==> src/rtl/serial_word_rx_if.sv <==
// Handshake bundle for serial_word_rx: qualified serial input, parallel word
// output with valid/ready, and sticky error flags with their clear strobe.
interface serial_word_rx_if #(
    parameter int WIDTH = 8
);
    logic             enable;
    logic             start;
    logic             s_in;
    logic             s_valid;
    logic [WIDTH-1:0] data_out;
    logic             data_valid;
    logic             data_ready;
    logic             busy;
    logic             overrun;
    logic             frame_err;
    logic             clr_err;

    // Producer/consumer side: drives the serial stream, takes the words.
    modport master (
        output enable,
        output start,
        output s_in,
        output s_valid,
        output data_ready,
        output clr_err,
        input  data_out,
        input  data_valid,
        input  busy,
        input  overrun,
        input  frame_err
    );

    // Receiver side.
    modport slave (
        input  enable,
        input  start,
        input  s_in,
        input  s_valid,
        input  data_ready,
        input  clr_err,
        output data_out,
        output data_valid,
        output busy,
        output overrun,
        output frame_err
    );
endinterface

==> src/rtl/serial_word_rx.sv <==
// Double-buffered MSB-first serial-to-parallel receiver: a shift register
// assembles words while a holding register presents the last one via valid/ready.
module serial_word_rx #(
    parameter int WIDTH = 8,
    parameter int CNT_W = 3
) (
    input  logic            clk,
    input  logic            rst,
    serial_word_rx_if.slave bus
);

    typedef enum logic [0:0] {
        ST_IDLE = 1'b0,
        ST_RECV = 1'b1
    } state_t;

    state_t           r_state;
    logic [WIDTH-1:0] r_shreg;
    logic [CNT_W-1:0] r_cnt;
    logic [WIDTH-1:0] r_data;
    logic             r_valid;
    logic             r_busy;
    logic             r_overrun;
    logic             r_frame_err;

    state_t           w_state_nxt;
    logic [WIDTH-1:0] w_shreg_nxt;
    logic [CNT_W-1:0] w_cnt_nxt;
    logic [WIDTH-1:0] w_word;
    logic             w_accept;
    logic             w_complete;
    logic             w_frame_evt;
    logic             w_drain;
    logic             w_load;
    logic             w_overrun_evt;
    logic [WIDTH-1:0] w_data_nxt;
    logic             w_valid_nxt;
    logic             w_overrun_nxt;
    logic             w_frame_nxt;

    assign w_accept = bus.enable & bus.s_valid;
    assign w_word   = {r_shreg[WIDTH-2:0], bus.s_in};

    // Receive FSM: next state, shift register and bit counter.
    always_comb begin
        w_state_nxt = r_state;
        w_shreg_nxt = r_shreg;
        w_cnt_nxt   = r_cnt;
        w_complete  = 1'b0;
        w_frame_evt = 1'b0;
        case (r_state)
            ST_IDLE: begin
                if (w_accept && bus.start) begin
                    w_shreg_nxt = {{(WIDTH-1){1'b0}}, bus.s_in};
                    w_cnt_nxt   = CNT_W'(1);
                    w_state_nxt = ST_RECV;
                end else begin
                    w_state_nxt = ST_IDLE;
                end
            end
            ST_RECV: begin
                if (w_accept && bus.start) begin
                    // A fresh start mid-word wins over completion of the old word.
                    w_shreg_nxt = {{(WIDTH-1){1'b0}}, bus.s_in};
                    w_cnt_nxt   = CNT_W'(1);
                    w_frame_evt = 1'b1;
                    w_state_nxt = ST_RECV;
                end else if (w_accept && (r_cnt == CNT_W'(WIDTH-1))) begin
                    w_complete  = 1'b1;
                    w_shreg_nxt = {WIDTH{1'b0}};
                    w_cnt_nxt   = {CNT_W{1'b0}};
                    w_state_nxt = ST_IDLE;
                end else if (w_accept) begin
                    w_shreg_nxt = w_word;
                    w_cnt_nxt   = r_cnt + CNT_W'(1);
                end else begin
                    w_state_nxt = ST_RECV;
                end
            end
            default: begin
                w_shreg_nxt = {WIDTH{1'b0}};
                w_cnt_nxt   = {CNT_W{1'b0}};
                w_state_nxt = ST_IDLE;
            end
        endcase
    end

    assign w_drain       = r_valid & bus.data_ready;
    assign w_load        = w_complete & (~r_valid | w_drain);
    assign w_overrun_evt = w_complete & ~w_load;

    // Holding register, handshake and sticky flags (set beats clear).
    always_comb begin
        w_data_nxt    = r_data;
        w_valid_nxt   = r_valid;
        w_overrun_nxt = r_overrun;
        w_frame_nxt   = r_frame_err;
        if (w_load) begin
            w_data_nxt  = w_word;
            w_valid_nxt = 1'b1;
        end else if (w_drain) begin
            w_valid_nxt = 1'b0;
        end else begin
            w_valid_nxt = r_valid;
        end
        if (w_overrun_evt) begin
            w_overrun_nxt = 1'b1;
        end else if (bus.clr_err) begin
            w_overrun_nxt = 1'b0;
        end else begin
            w_overrun_nxt = r_overrun;
        end
        if (w_frame_evt) begin
            w_frame_nxt = 1'b1;
        end else if (bus.clr_err) begin
            w_frame_nxt = 1'b0;
        end else begin
            w_frame_nxt = r_frame_err;
        end
    end

    // State, datapath and output registers.
    always_ff @(posedge clk or negedge rst) begin
        if (!rst) begin
            r_state     <= ST_IDLE;
            r_shreg     <= {WIDTH{1'b0}};
            r_cnt       <= {CNT_W{1'b0}};
            r_data      <= {WIDTH{1'b0}};
            r_valid     <= 1'b0;
            r_busy      <= 1'b0;
            r_overrun   <= 1'b0;
            r_frame_err <= 1'b0;
        end else begin
            r_state     <= w_state_nxt;
            r_shreg     <= w_shreg_nxt;
            r_cnt       <= w_cnt_nxt;
            r_data      <= w_data_nxt;
            r_valid     <= w_valid_nxt;
            r_busy      <= (w_state_nxt == ST_RECV);
            r_overrun   <= w_overrun_nxt;
            r_frame_err <= w_frame_nxt;
        end
    end

    assign bus.data_out   = r_data;
    assign bus.data_valid = r_valid;
    assign bus.busy       = r_busy;
    assign bus.overrun    = r_overrun;
    assign bus.frame_err  = r_frame_err;

endmodule
==> src/flat_wrapper.sv <==
// flat-port wrapper written by rule: the top's interface ports become plain ports
module serial_word_rx_flat 
#(
    parameter int WIDTH = 8,
    parameter int CNT_W = 3
)
  (clk, rst, bus_enable, bus_start, bus_s_in, bus_s_valid, bus_data_ready, bus_clr_err, bus_data_out, bus_data_valid, bus_busy, bus_overrun, bus_frame_err);
  serial_word_rx_if #(.WIDTH(WIDTH)) bus_i ();
  input  logic clk;
  input  logic rst;
  input wire logic [$bits(bus_i.enable)-1:0] bus_enable;
  input wire logic [$bits(bus_i.start)-1:0] bus_start;
  input wire logic [$bits(bus_i.s_in)-1:0] bus_s_in;
  input wire logic [$bits(bus_i.s_valid)-1:0] bus_s_valid;
  input wire logic [$bits(bus_i.data_ready)-1:0] bus_data_ready;
  input wire logic [$bits(bus_i.clr_err)-1:0] bus_clr_err;
  output wire logic [$bits(bus_i.data_out)-1:0] bus_data_out;
  output wire logic [$bits(bus_i.data_valid)-1:0] bus_data_valid;
  output wire logic [$bits(bus_i.busy)-1:0] bus_busy;
  output wire logic [$bits(bus_i.overrun)-1:0] bus_overrun;
  output wire logic [$bits(bus_i.frame_err)-1:0] bus_frame_err;
  assign bus_i.enable = bus_enable;
  assign bus_i.start = bus_start;
  assign bus_i.s_in = bus_s_in;
  assign bus_i.s_valid = bus_s_valid;
  assign bus_i.data_ready = bus_data_ready;
  assign bus_i.clr_err = bus_clr_err;
  assign bus_data_out = bus_i.data_out;
  assign bus_data_valid = bus_i.data_valid;
  assign bus_busy = bus_i.busy;
  assign bus_overrun = bus_i.overrun;
  assign bus_frame_err = bus_i.frame_err;
  serial_word_rx #(.WIDTH(WIDTH), .CNT_W(CNT_W)) u_core (.clk(clk), .rst(rst), .bus(bus_i));
endmodule
==> config.mk <==
export PLATFORM = asap7
export DESIGN_NAME = serial_word_rx_flat
export DESIGN_NICKNAME = d
export VERILOG_FILES = /design/src/rtl/serial_word_rx_if.sv /design/src/rtl/serial_word_rx.sv /design/src/flat_wrapper.sv
export SDC_FILE = /design/constraint.sdc
export NUM_CORES = 1
export LEC_CHECK = 0
export BUFFER_PORTS_ARGS = -buffer_cell BUFx4_ASAP7_75t_R
export CORE_MARGIN = 1
export CORE_UTILIZATION = 50
export CORNER = TC
export CTS_CLUSTER_SIZE = 10
export DETAILED_ROUTE_END_ITERATION = 12
export PLACE_DENSITY = 0.71
export REMOVE_ABC_BUFFERS = 1
export SETUP_SLACK_MARGIN = 10.0
export SKIP_LAST_GASP = 1
export SLEW_MARGIN = 20
export SYNTH_ARGS = -nofsm -noshare
export SYNTH_HDL_FRONTEND = slang
export SYNTH_SLANG_ARGS = --single-unit
==> constraint.sdc <==
# times in ps, capacitances in fF
create_clock -name clk -period 250 [get_ports clk]
set_clock_uncertainty 15 [all_clocks]
set_input_delay 0 -clock clk [delete_from_list [all_inputs] [get_ports clk]]
set_output_delay 0 -clock clk [all_outputs]
set_load 2 [all_outputs]
[Word level (Yosys, flattened, before mapping)]
Index checks and enable logic that the tools add are counted.
Cells by class
  $add $sub $neg: 1
  multiply operators: 0
  div/mod/pow operators: 0
  magnitude comparators: 0
  equal/unequal tests: 3
  shift operators: 0
  mux-type cells: 23
  bitwise logic cells: 8
  reduce and logical (&&, ||, !) cells: 6
Operator list (count)
  2-to-1 mux 7 bit: 4
  case mux 7 bit (2 select lines): 1
  2-to-1 mux 1 bit: 12
  2-to-1 mux 3 bit: 4
  case mux 3 bit (2 select lines): 1
  nonzero test 2 bit: 3
  AND 1 bit: 4
  != test 4 bit (second input constant): 1
  adder 3 x 1 -> 3 bit (second input constant): 1
  equality test 3 bit (second input constant): 1
  NOT 1 bit: 3
  logical AND 1 bit: 2
  != test 2 x 1 -> 1 bit (second input constant): 1
  case mux 1 bit (2 select lines): 1
  AND reduction 2 bit: 1
  bitwise OR 1 bit: 1
Word-level totals
  register bits: 22
  bits in latches: 0
  RAM bits: 0
  ROM bits: 0
  output and inout port bits: 12
  logic and storage cells: 48
  memories: 0

[Depth between registers and ports, before layout]
Gate-level depths: netlist (run 1).
  word-level depth: 9
  depth in mapped cells: 5

[Worst setup path after synthesis (run 1)]
OpenSTA, ideal clock, no wires.
  kind: register to register
  start point: register u_core.r_state
  end point: register u_core.r_shreg[1]
  library setup time: 27.8 ps
  arrival time: 191.8 ps
  required time: 207.2 ps
  setup slack: 15.4 ps
  stages on the path, launching flop included: 6
  clock period less this slack: 234.6 ps
  cell sequence: DFFASRHQNx1 OR2x2 BUFx6f OR3x1 BUFx6f OAI22x1
On the way
  word-level cells in the longest chain between the ends: 3
Ends and longest elaborated chain
  start: declaration: line serial_word_rx.sv:17  | state_t r_state;
  start signal: assignment: line serial_word_rx.sv:134  | r_state <= w_state_nxt;
  NOT 1 bit: line serial_word_rx.sv:51  | case (r_state)
  != test 2 x 1 -> 1 bit (no line)
  AND reduction 2 bit (no line)
  end signal: assignment: line serial_word_rx.sv:126  | r_shreg <= {WIDTH{1'b0}};
  end signal: assignment: line serial_word_rx.sv:135  | r_shreg <= w_shreg_nxt;
  end: declaration: line serial_word_rx.sv:18  | logic [WIDTH-1:0] r_shreg;
Parallel ways exist; a longest one is shown, timed or not.
A chain may end at the register's enable or synchronous reset.

[Final worst setup path (run 1)]
  start point: register u_core.r_cnt[0]
  end point: register u_core.r_data[0], in the netlist u_core.bus.data_out[0]
On the way
  word-level cells in the longest chain between the ends: 6
Ends and longest elaborated chain
  start: declaration: line serial_word_rx.sv:19  | logic [CNT_W-1:0] r_cnt;
  start signal: assignment: line serial_word_rx.sv:127  | r_cnt <= {CNT_W{1'b0}};
  start signal: assignment: line serial_word_rx.sv:136  | r_cnt <= w_cnt_nxt;
  equality test 3 bit: line serial_word_rx.sv:68  | end else if (w_accept && (r_cnt == CNT_W'(WIDTH-1))) begin
  logical AND 1 bit: line serial_word_rx.sv:68
  2-to-1 mux 1 bit: line serial_word_rx.sv:68
  2-to-1 mux 1 bit: line serial_word_rx.sv:62  | if (w_accept && bus.start) begin
  2-to-1 mux 1 bit: line serial_word_rx.sv:51
  AND 1 bit: line serial_word_rx.sv:89  | assign w_load = w_complete & (~r_valid | w_drain);
  end signal: assignment: line serial_word_rx.sv:128  | r_data <= {WIDTH{1'b0}};
  end signal: assignment: line serial_word_rx.sv:137  | r_data <= w_data_nxt;
  end: declaration: line serial_word_rx.sv:20  | logic [WIDTH-1:0] r_data;
Every way passes these cells.

==> results of run 1 <==
[kinds of logic after synthesis]
logic type	synth area share
flip-flops	0.5316
AO/OA/AOI/OAI	0.1942
other	0.002788
buffers and inverters	0.1059
AND/OR/NAND/NOR	0.1654
[worst min-delay path by stage]
stage	start	end	slack, ps	cells after the start
floorplan	rst	u_core.bus.data_out[0]	-36	0
detailed placement	rst	u_core.r_shreg[4]	-4	1
global placement	rst	u_core.r_shreg[4]	-4	1
global route	bus_enable	u_core.r_state	6	4
CTS	bus_enable	u_core.r_state	6	4
finish	bus_enable	u_core.r_shreg[5]	8	4
[state kept, by name (all words and copies together) (netlist names)]
register               cells
u_core.r_state             1
u_core.bus.overrun         1
u_core.r_shreg             7
u_core.bus.frame_err       1
u_core.bus.data_valid      1
u_core.r_cnt               3
u_core.bus.data_out        8
[per-layer routing]
layer | up-vias | GRT usage | wire length (um)
M5 | 0 | 0.02693 | 12
M2 | 612 | 0.1410 | 101
M3 | 56 | 0.1330 | 143
M6 | 0 | 0 | 0
M4 | 16 | 0.01853 | 20
M7 | - | 0 | 0
M1 | 455 | - | -
[through the flow]
step	total power, W	util	worst slack [ps]	hold WS [ps]
3_5_place_dp	0.0002786	0.6481	22.75	-3.500
2_1_floorplan	0.0002224	-	18.13	-36.16
6_report	0.0003375	0.7097	21.58	8.281
5_1_grt	0.0003503	0.7097	16.40	6.249
4_1_cts	0.0003398	0.7097	22.16	6.235
3_3_place_gp	0.0002759	0.6481	25.48	-3.863
[cells in the mapped netlist]
cell	instances
INVx1	23
DFFASRHQNx1	22
OA21x2	11
OAI22x1	7
OR5x1	7
AO21x1	5
OR3x1	4
BUFx6f	3
AO32x1	2
NAND2x1	2
NOR2x1	2
OR2x2	2
AND2x2	1
AND5x1	1
AND5x2	1
AOI21x1	1
BUFx2	1
BUFx3	1
INVx2	1
NOR3x1	1
OA211x2	1
OR4x2	1
OR5x2	1
TIEHIx1	1
[cell type report]
type | instances | area, um2 | share of cell area
Inverter | 24 | 1.064 | 0.04993
Sequential cell | 22 | 8.340 | 0.3912
Tie cell | 22 | 0.9623 | 0.04514
Timing Repair Buffer | 43 | 3.747 | 0.1758
Clock buffer | 4 | 0.3937 | 0.01847
Tap cell | 40 | 1.166 | 0.05472
Multi-Input combinational cell | 50 | 5.642 | 0.2647
[power by group through the flow]
stage                     combinational, W  sequential [W]  clock [W]
after floorplan                  0.0000803        0.000142          0
after global placement            0.000139        0.000136          0
after detailed placement          0.000141        0.000138          0
after CTS                         0.000148        0.000134  0.0000576
after global routing              0.000154        0.000136  0.0000604
final                             0.000147        0.000134  0.0000564
[critical path: stages (launching register included)]
cell and delay [ps]:
DFFASRHQNx1 76, OR3x1 57, OR5x2 60, OA21x2 19
==> metrics.cfg, run 1 <==
[power]
power_frac_comb=0.435
pwr_density_cell_mw_per_mm2=15830
pwr-share-seq=0.397
p_leak_nw=14.80
p_sw_w=0.0001151
swShare=0.3411
ir_worst_vdd_v=0.008458
clockPowerShare=0.167
p_int_w=0.0002224

[critical_path]
worstPathArrival_ps=260
critPathKind=reg2reg
cp.required_ps=281
reg2reg_to=u_core.bus.data_out[0]
crit_end=u_core.bus.data_out[0]
cp_max_fo=11
reg2reg_depth=3
start_kind=flop
r2r_slack_ps=22
timing.rr.start=u_core.r_cnt[0]
cp-end-kind=flop
crit_start=u_core.r_cnt[0]

[sta]
setup_tns_ps=0
min_period_ps=228.4
maxSlewHeadroom=0.7094
rsz0062_at_grt=no
fin_crit_sh=0.9137
setup_viol=0
worst_pin_slew_ps=92.98
hold_viol=0
finalMaxSlewViolations=0
fmax_mhz=4378

[floorplan]
ios=20
start_util=0.5223
die-area_um2=57.78
num_rows=20
die_width_um=7.601
fp.dieH_um=7.601
core_region_area_um2=30.03

[final_layout]
nNetsFinal=174
instances_no_fill=205
post-route-cell-area_um2=21.32
final_cell_mix=INVx1 (23), BUFx2 (23), DFFASRHQNx1 (22), TIEHIx1 (22), BUFx4 (19)
num-fill-cells=167
antenna_cells=0
areaGrowthSynthToFinish_pct=35.87
drive_gt1_frac=0.4000

[clocking]
cts_buffers=3
clockBufferDepth=2
hold_buffers=20
cts_root_buffer=BUFx2
postCtsSetupBuffers=0
clock-sinks=22
cts_resized=0
htreeDepth=1
cts.clk_slew.worst_paths_ps=37
clk_latency_ps=47
cts_tree=done

[place]
dpl_cell_area_um2=19.46
place_hpwl_um=206.3
gp_congestion=0.4582
io_buffers=19
dpl.cell_count=181

[global_routing]
grt_pass1_vias=1124
grt_max_degree=23
grt_pass1_wl_um=495
grt_use_total=0.06501
gr-total-overflow=0

[status]
status=finished clean

[detailed_routing]
via_per_inst=5.556
antenna_left=0
drt-initial-drc-count=59
drtPass1Iterations=2
remaining_drc_errors=0
totalWireLength_um=278
route.vias.total=1139
wire_per_inst_um=1.356

[synthesis]
synth_cell_types=24
syn_area_per_cell_um2=0.1538
synth_area_leaders=DFFASRHQNx1 (53%), OA21x2 (7.2%), OAI22x1 (6.5%)
synth_top_area_frac=0.5316
yosysTopAreaCell=DFFASRHQNx1
syn_inst=102
netlist_area_um2=15.69
ys_seq_area_frac=0.5316
yosys_warnings=1
synth-seq-cells=22

[hold_path]
hold_path.class=in2reg

[flow_run]
cap_viol_max_count=0

Note: power is estimated with default switching activity, not from simulation.
==> run 2: changes to the inputs <==
- BUFFER_PORTS_ARGS: -buffer_cell BUFx4_ASAP7_75t_R -> not set
- DONT_BUFFER_PORTS: not set -> 1
- PLACE_DENSITY: 0.71 -> 0.66
==> run 2 against run 1 <==
Net effect:
- fmax shrank 1.2%
- largest cell class unchanged
- sequential share of layout area grew 1.9 points
- clock power grew 0.9%
- count of clock-buffer cells in the layout is the same
- total power shrank 7.4%
- critical endpoint is now u_core.r_cnt[1]
- wire length is the same
==> metrics.cfg, run 2 (synthesis gave the netlist of run 1 again) <==
[final_layout]
largest_register_ffs=8  ; unchanged
antenna_cells=0  ; unchanged
final_common_cell=BUFx2
nNetsFinal=168  ; -3.4%
final_cell_mix=BUFx2 (36), INVx1 (23), DFFASRHQNx1 (22), TIEHIx1 (22), OA21x2 (11)
post-route-cell-area_um2=20.32  ; -4.7%
areaGrowthSynthToFinish_pct=29.55
drive_gt1_frac=0.3774  ; -0.02264

[critical_path]
cp_max_fo=4  ; -7
crit_chain=BUFx3, OR4x2, BUFx2, AOI21x1, BUFx2
cp-end-kind=flop
critPathMaxStageDelay_ps=76  ; about the same
critPathKind=reg2reg
timing.rr.start=u_core.r_cnt[0]
cp_slowest_cell=DFFASRHQNx1
start_kind=flop
cp.required_ps=271  ; -10 ps
worstPathArrival_ps=252  ; -8 ps
cp_common_cell=BUFx2
crit_start=u_core.r_cnt[0]

[detailed_routing]
antenna_left=0  ; unchanged
drt-initial-drc-count=11  ; -81%
route.vias.total=1137  ; -0.18%
via_per_inst=5.714  ; +2.8%
wire_per_inst_um=1.397  ; +3.0%
totalWireLength_um=278  ; unchanged
drtPass1Iterations=2  ; unchanged
remaining_drc_errors=0  ; unchanged

[power]
pwr_density_cell_mw_per_mm2=15380  ; -2.8%
ir_worst_vdd_v=0.007933  ; -6.2%
total_power_w=0.0003126  ; -7.4%
p_leak_nw=12.84  ; -13%

[place]
place_hpwl_um=190.7  ; -7.6%
io_buffers=0  ; -19
gp_congestion=0.4581  ; about the same
dpl_cell_area_um2=17.53  ; -10%

[clocking]
cts_tree=done
clockBufferDepth=2  ; unchanged
cts_resized=0  ; unchanged
cts.clk_slew.worst_paths_ps=37  ; about the same
cts_buffers=3  ; unchanged
postCtsSetupBuffers=0  ; unchanged
htreeDepth=1  ; unchanged
clk_latency_ps=47  ; about the same
cts_root_buffer=BUFx2
clock-sinks=22  ; unchanged

[sta]
hold_viol=0  ; unchanged
maxSlewHeadroom=0.7194  ; +0.009986
min_period_ps=231.3  ; +2.847 ps
fmax_mhz=4324  ; -1.2%
setup_tns_ps=0  ; unchanged
rsz0062_at_grt=no
setup_viol=0  ; unchanged
finalMaxSlewViolations=0  ; unchanged
fin_crit_sh=0.9251  ; +0.01139
worst_pin_slew_ps=89.79  ; -3.195 ps

[global_routing]
grt_pass1_wl_um=475  ; -4.0%
grt_pass1_vias=1114  ; -0.89%
grt_use_total=0.06167  ; -0.003346
grt_max_degree=23  ; unchanged
gr-total-overflow=0  ; unchanged

[floorplan]
start_util=0.5223  ; unchanged
ios=20  ; unchanged
fp.dieH_um=7.601  ; unchanged
core_region_area_um2=30.03  ; unchanged
die-area_um2=57.78  ; unchanged
num_rows=20  ; unchanged
die_width_um=7.601  ; unchanged

[flow_run]
cap_viol_max_count=0  ; unchanged

[hold_path]
hold_path.class=in2reg
hp-start=bus_clr_err

[status]
status=finished clean

-- run 2: cell types whose count changed in the layout (fill, tap and decap cells not counted), sizes merged --
cell and change:
BUF -6
-- run 2: final cells by class --
type	count	area, um2
clock buffer	4	0.3937
fill	167	9.710
inverter	24	1.064
multi-input combinational	50	5.642
sequential	22	8.340
tap	40	1.166
tie	22	0.9623
timing repair buffer	37	2.756
-- run 2: metrics by stage --
stage,setup slack [ps],utilization,std cells,hold WS [ps]
2_1_floorplan,18.13,-,118,-36.16
3_3_place_gp,26.01,0.5835,162,-35.75
3_5_place_dp,23.03,0.5835,162,-35.84
4_1_cts,22.64,0.6767,199,1.088
5_1_grt,14.95,0.6767,199,1.075
6_report,18.73,0.6767,199,3.459
-- run 2: final timing paths --
check / endpoint / slack [ps] / depth (start not counted)
min reg2reg: u_core.r_shreg[1] / 38 / 1
max reg2reg: u_core.r_cnt[1] / 19 / 5
max: u_core.r_cnt[1] / 19 / 5
min: u_core.bus.overrun / 3 / 6
min in group asynchronous: u_core.r_shreg[4] / 8 / 5
max in group asynchronous: u_core.r_cnt[0] / 186 / 5
-- run 2: critical path, delay by kind of cell (launching register included) --
kind | cells | cell delay, ps
AND/OR/NAND/NOR | 1 | 44
flip-flops | 1 | 76
buffers and inverters | 3 | 72
AO/OA/AOI/OAI | 1 | 12
-- run 2: power breakdown --
| group | total [W] | internal (W) | switching [W] |
|---|---|---|---|
| sequential | 0.000135 | 0.000119 | 0.0000162 |
| clock | 0.0000569 | 0.0000258 | 0.0000311 |
| combinational | 0.000121 | 0.0000555 | 0.0000654 |
-- run 2: timing repair --
| item | in CTS | in global routing |
|---|---|---|
| endpoints found under the setup margin | 0 | 0 |
| hold buffers | 33 | 0 |
| endpoints found under the hold margin | 44 | 0 |
-- run 2: per-layer routing --
layer	track usage	wire length, um
M5	0.01820	9
M3	0.1260	138
M6	0	0
M4	0.01782	27
M2	0.1406	102
M7	0	0
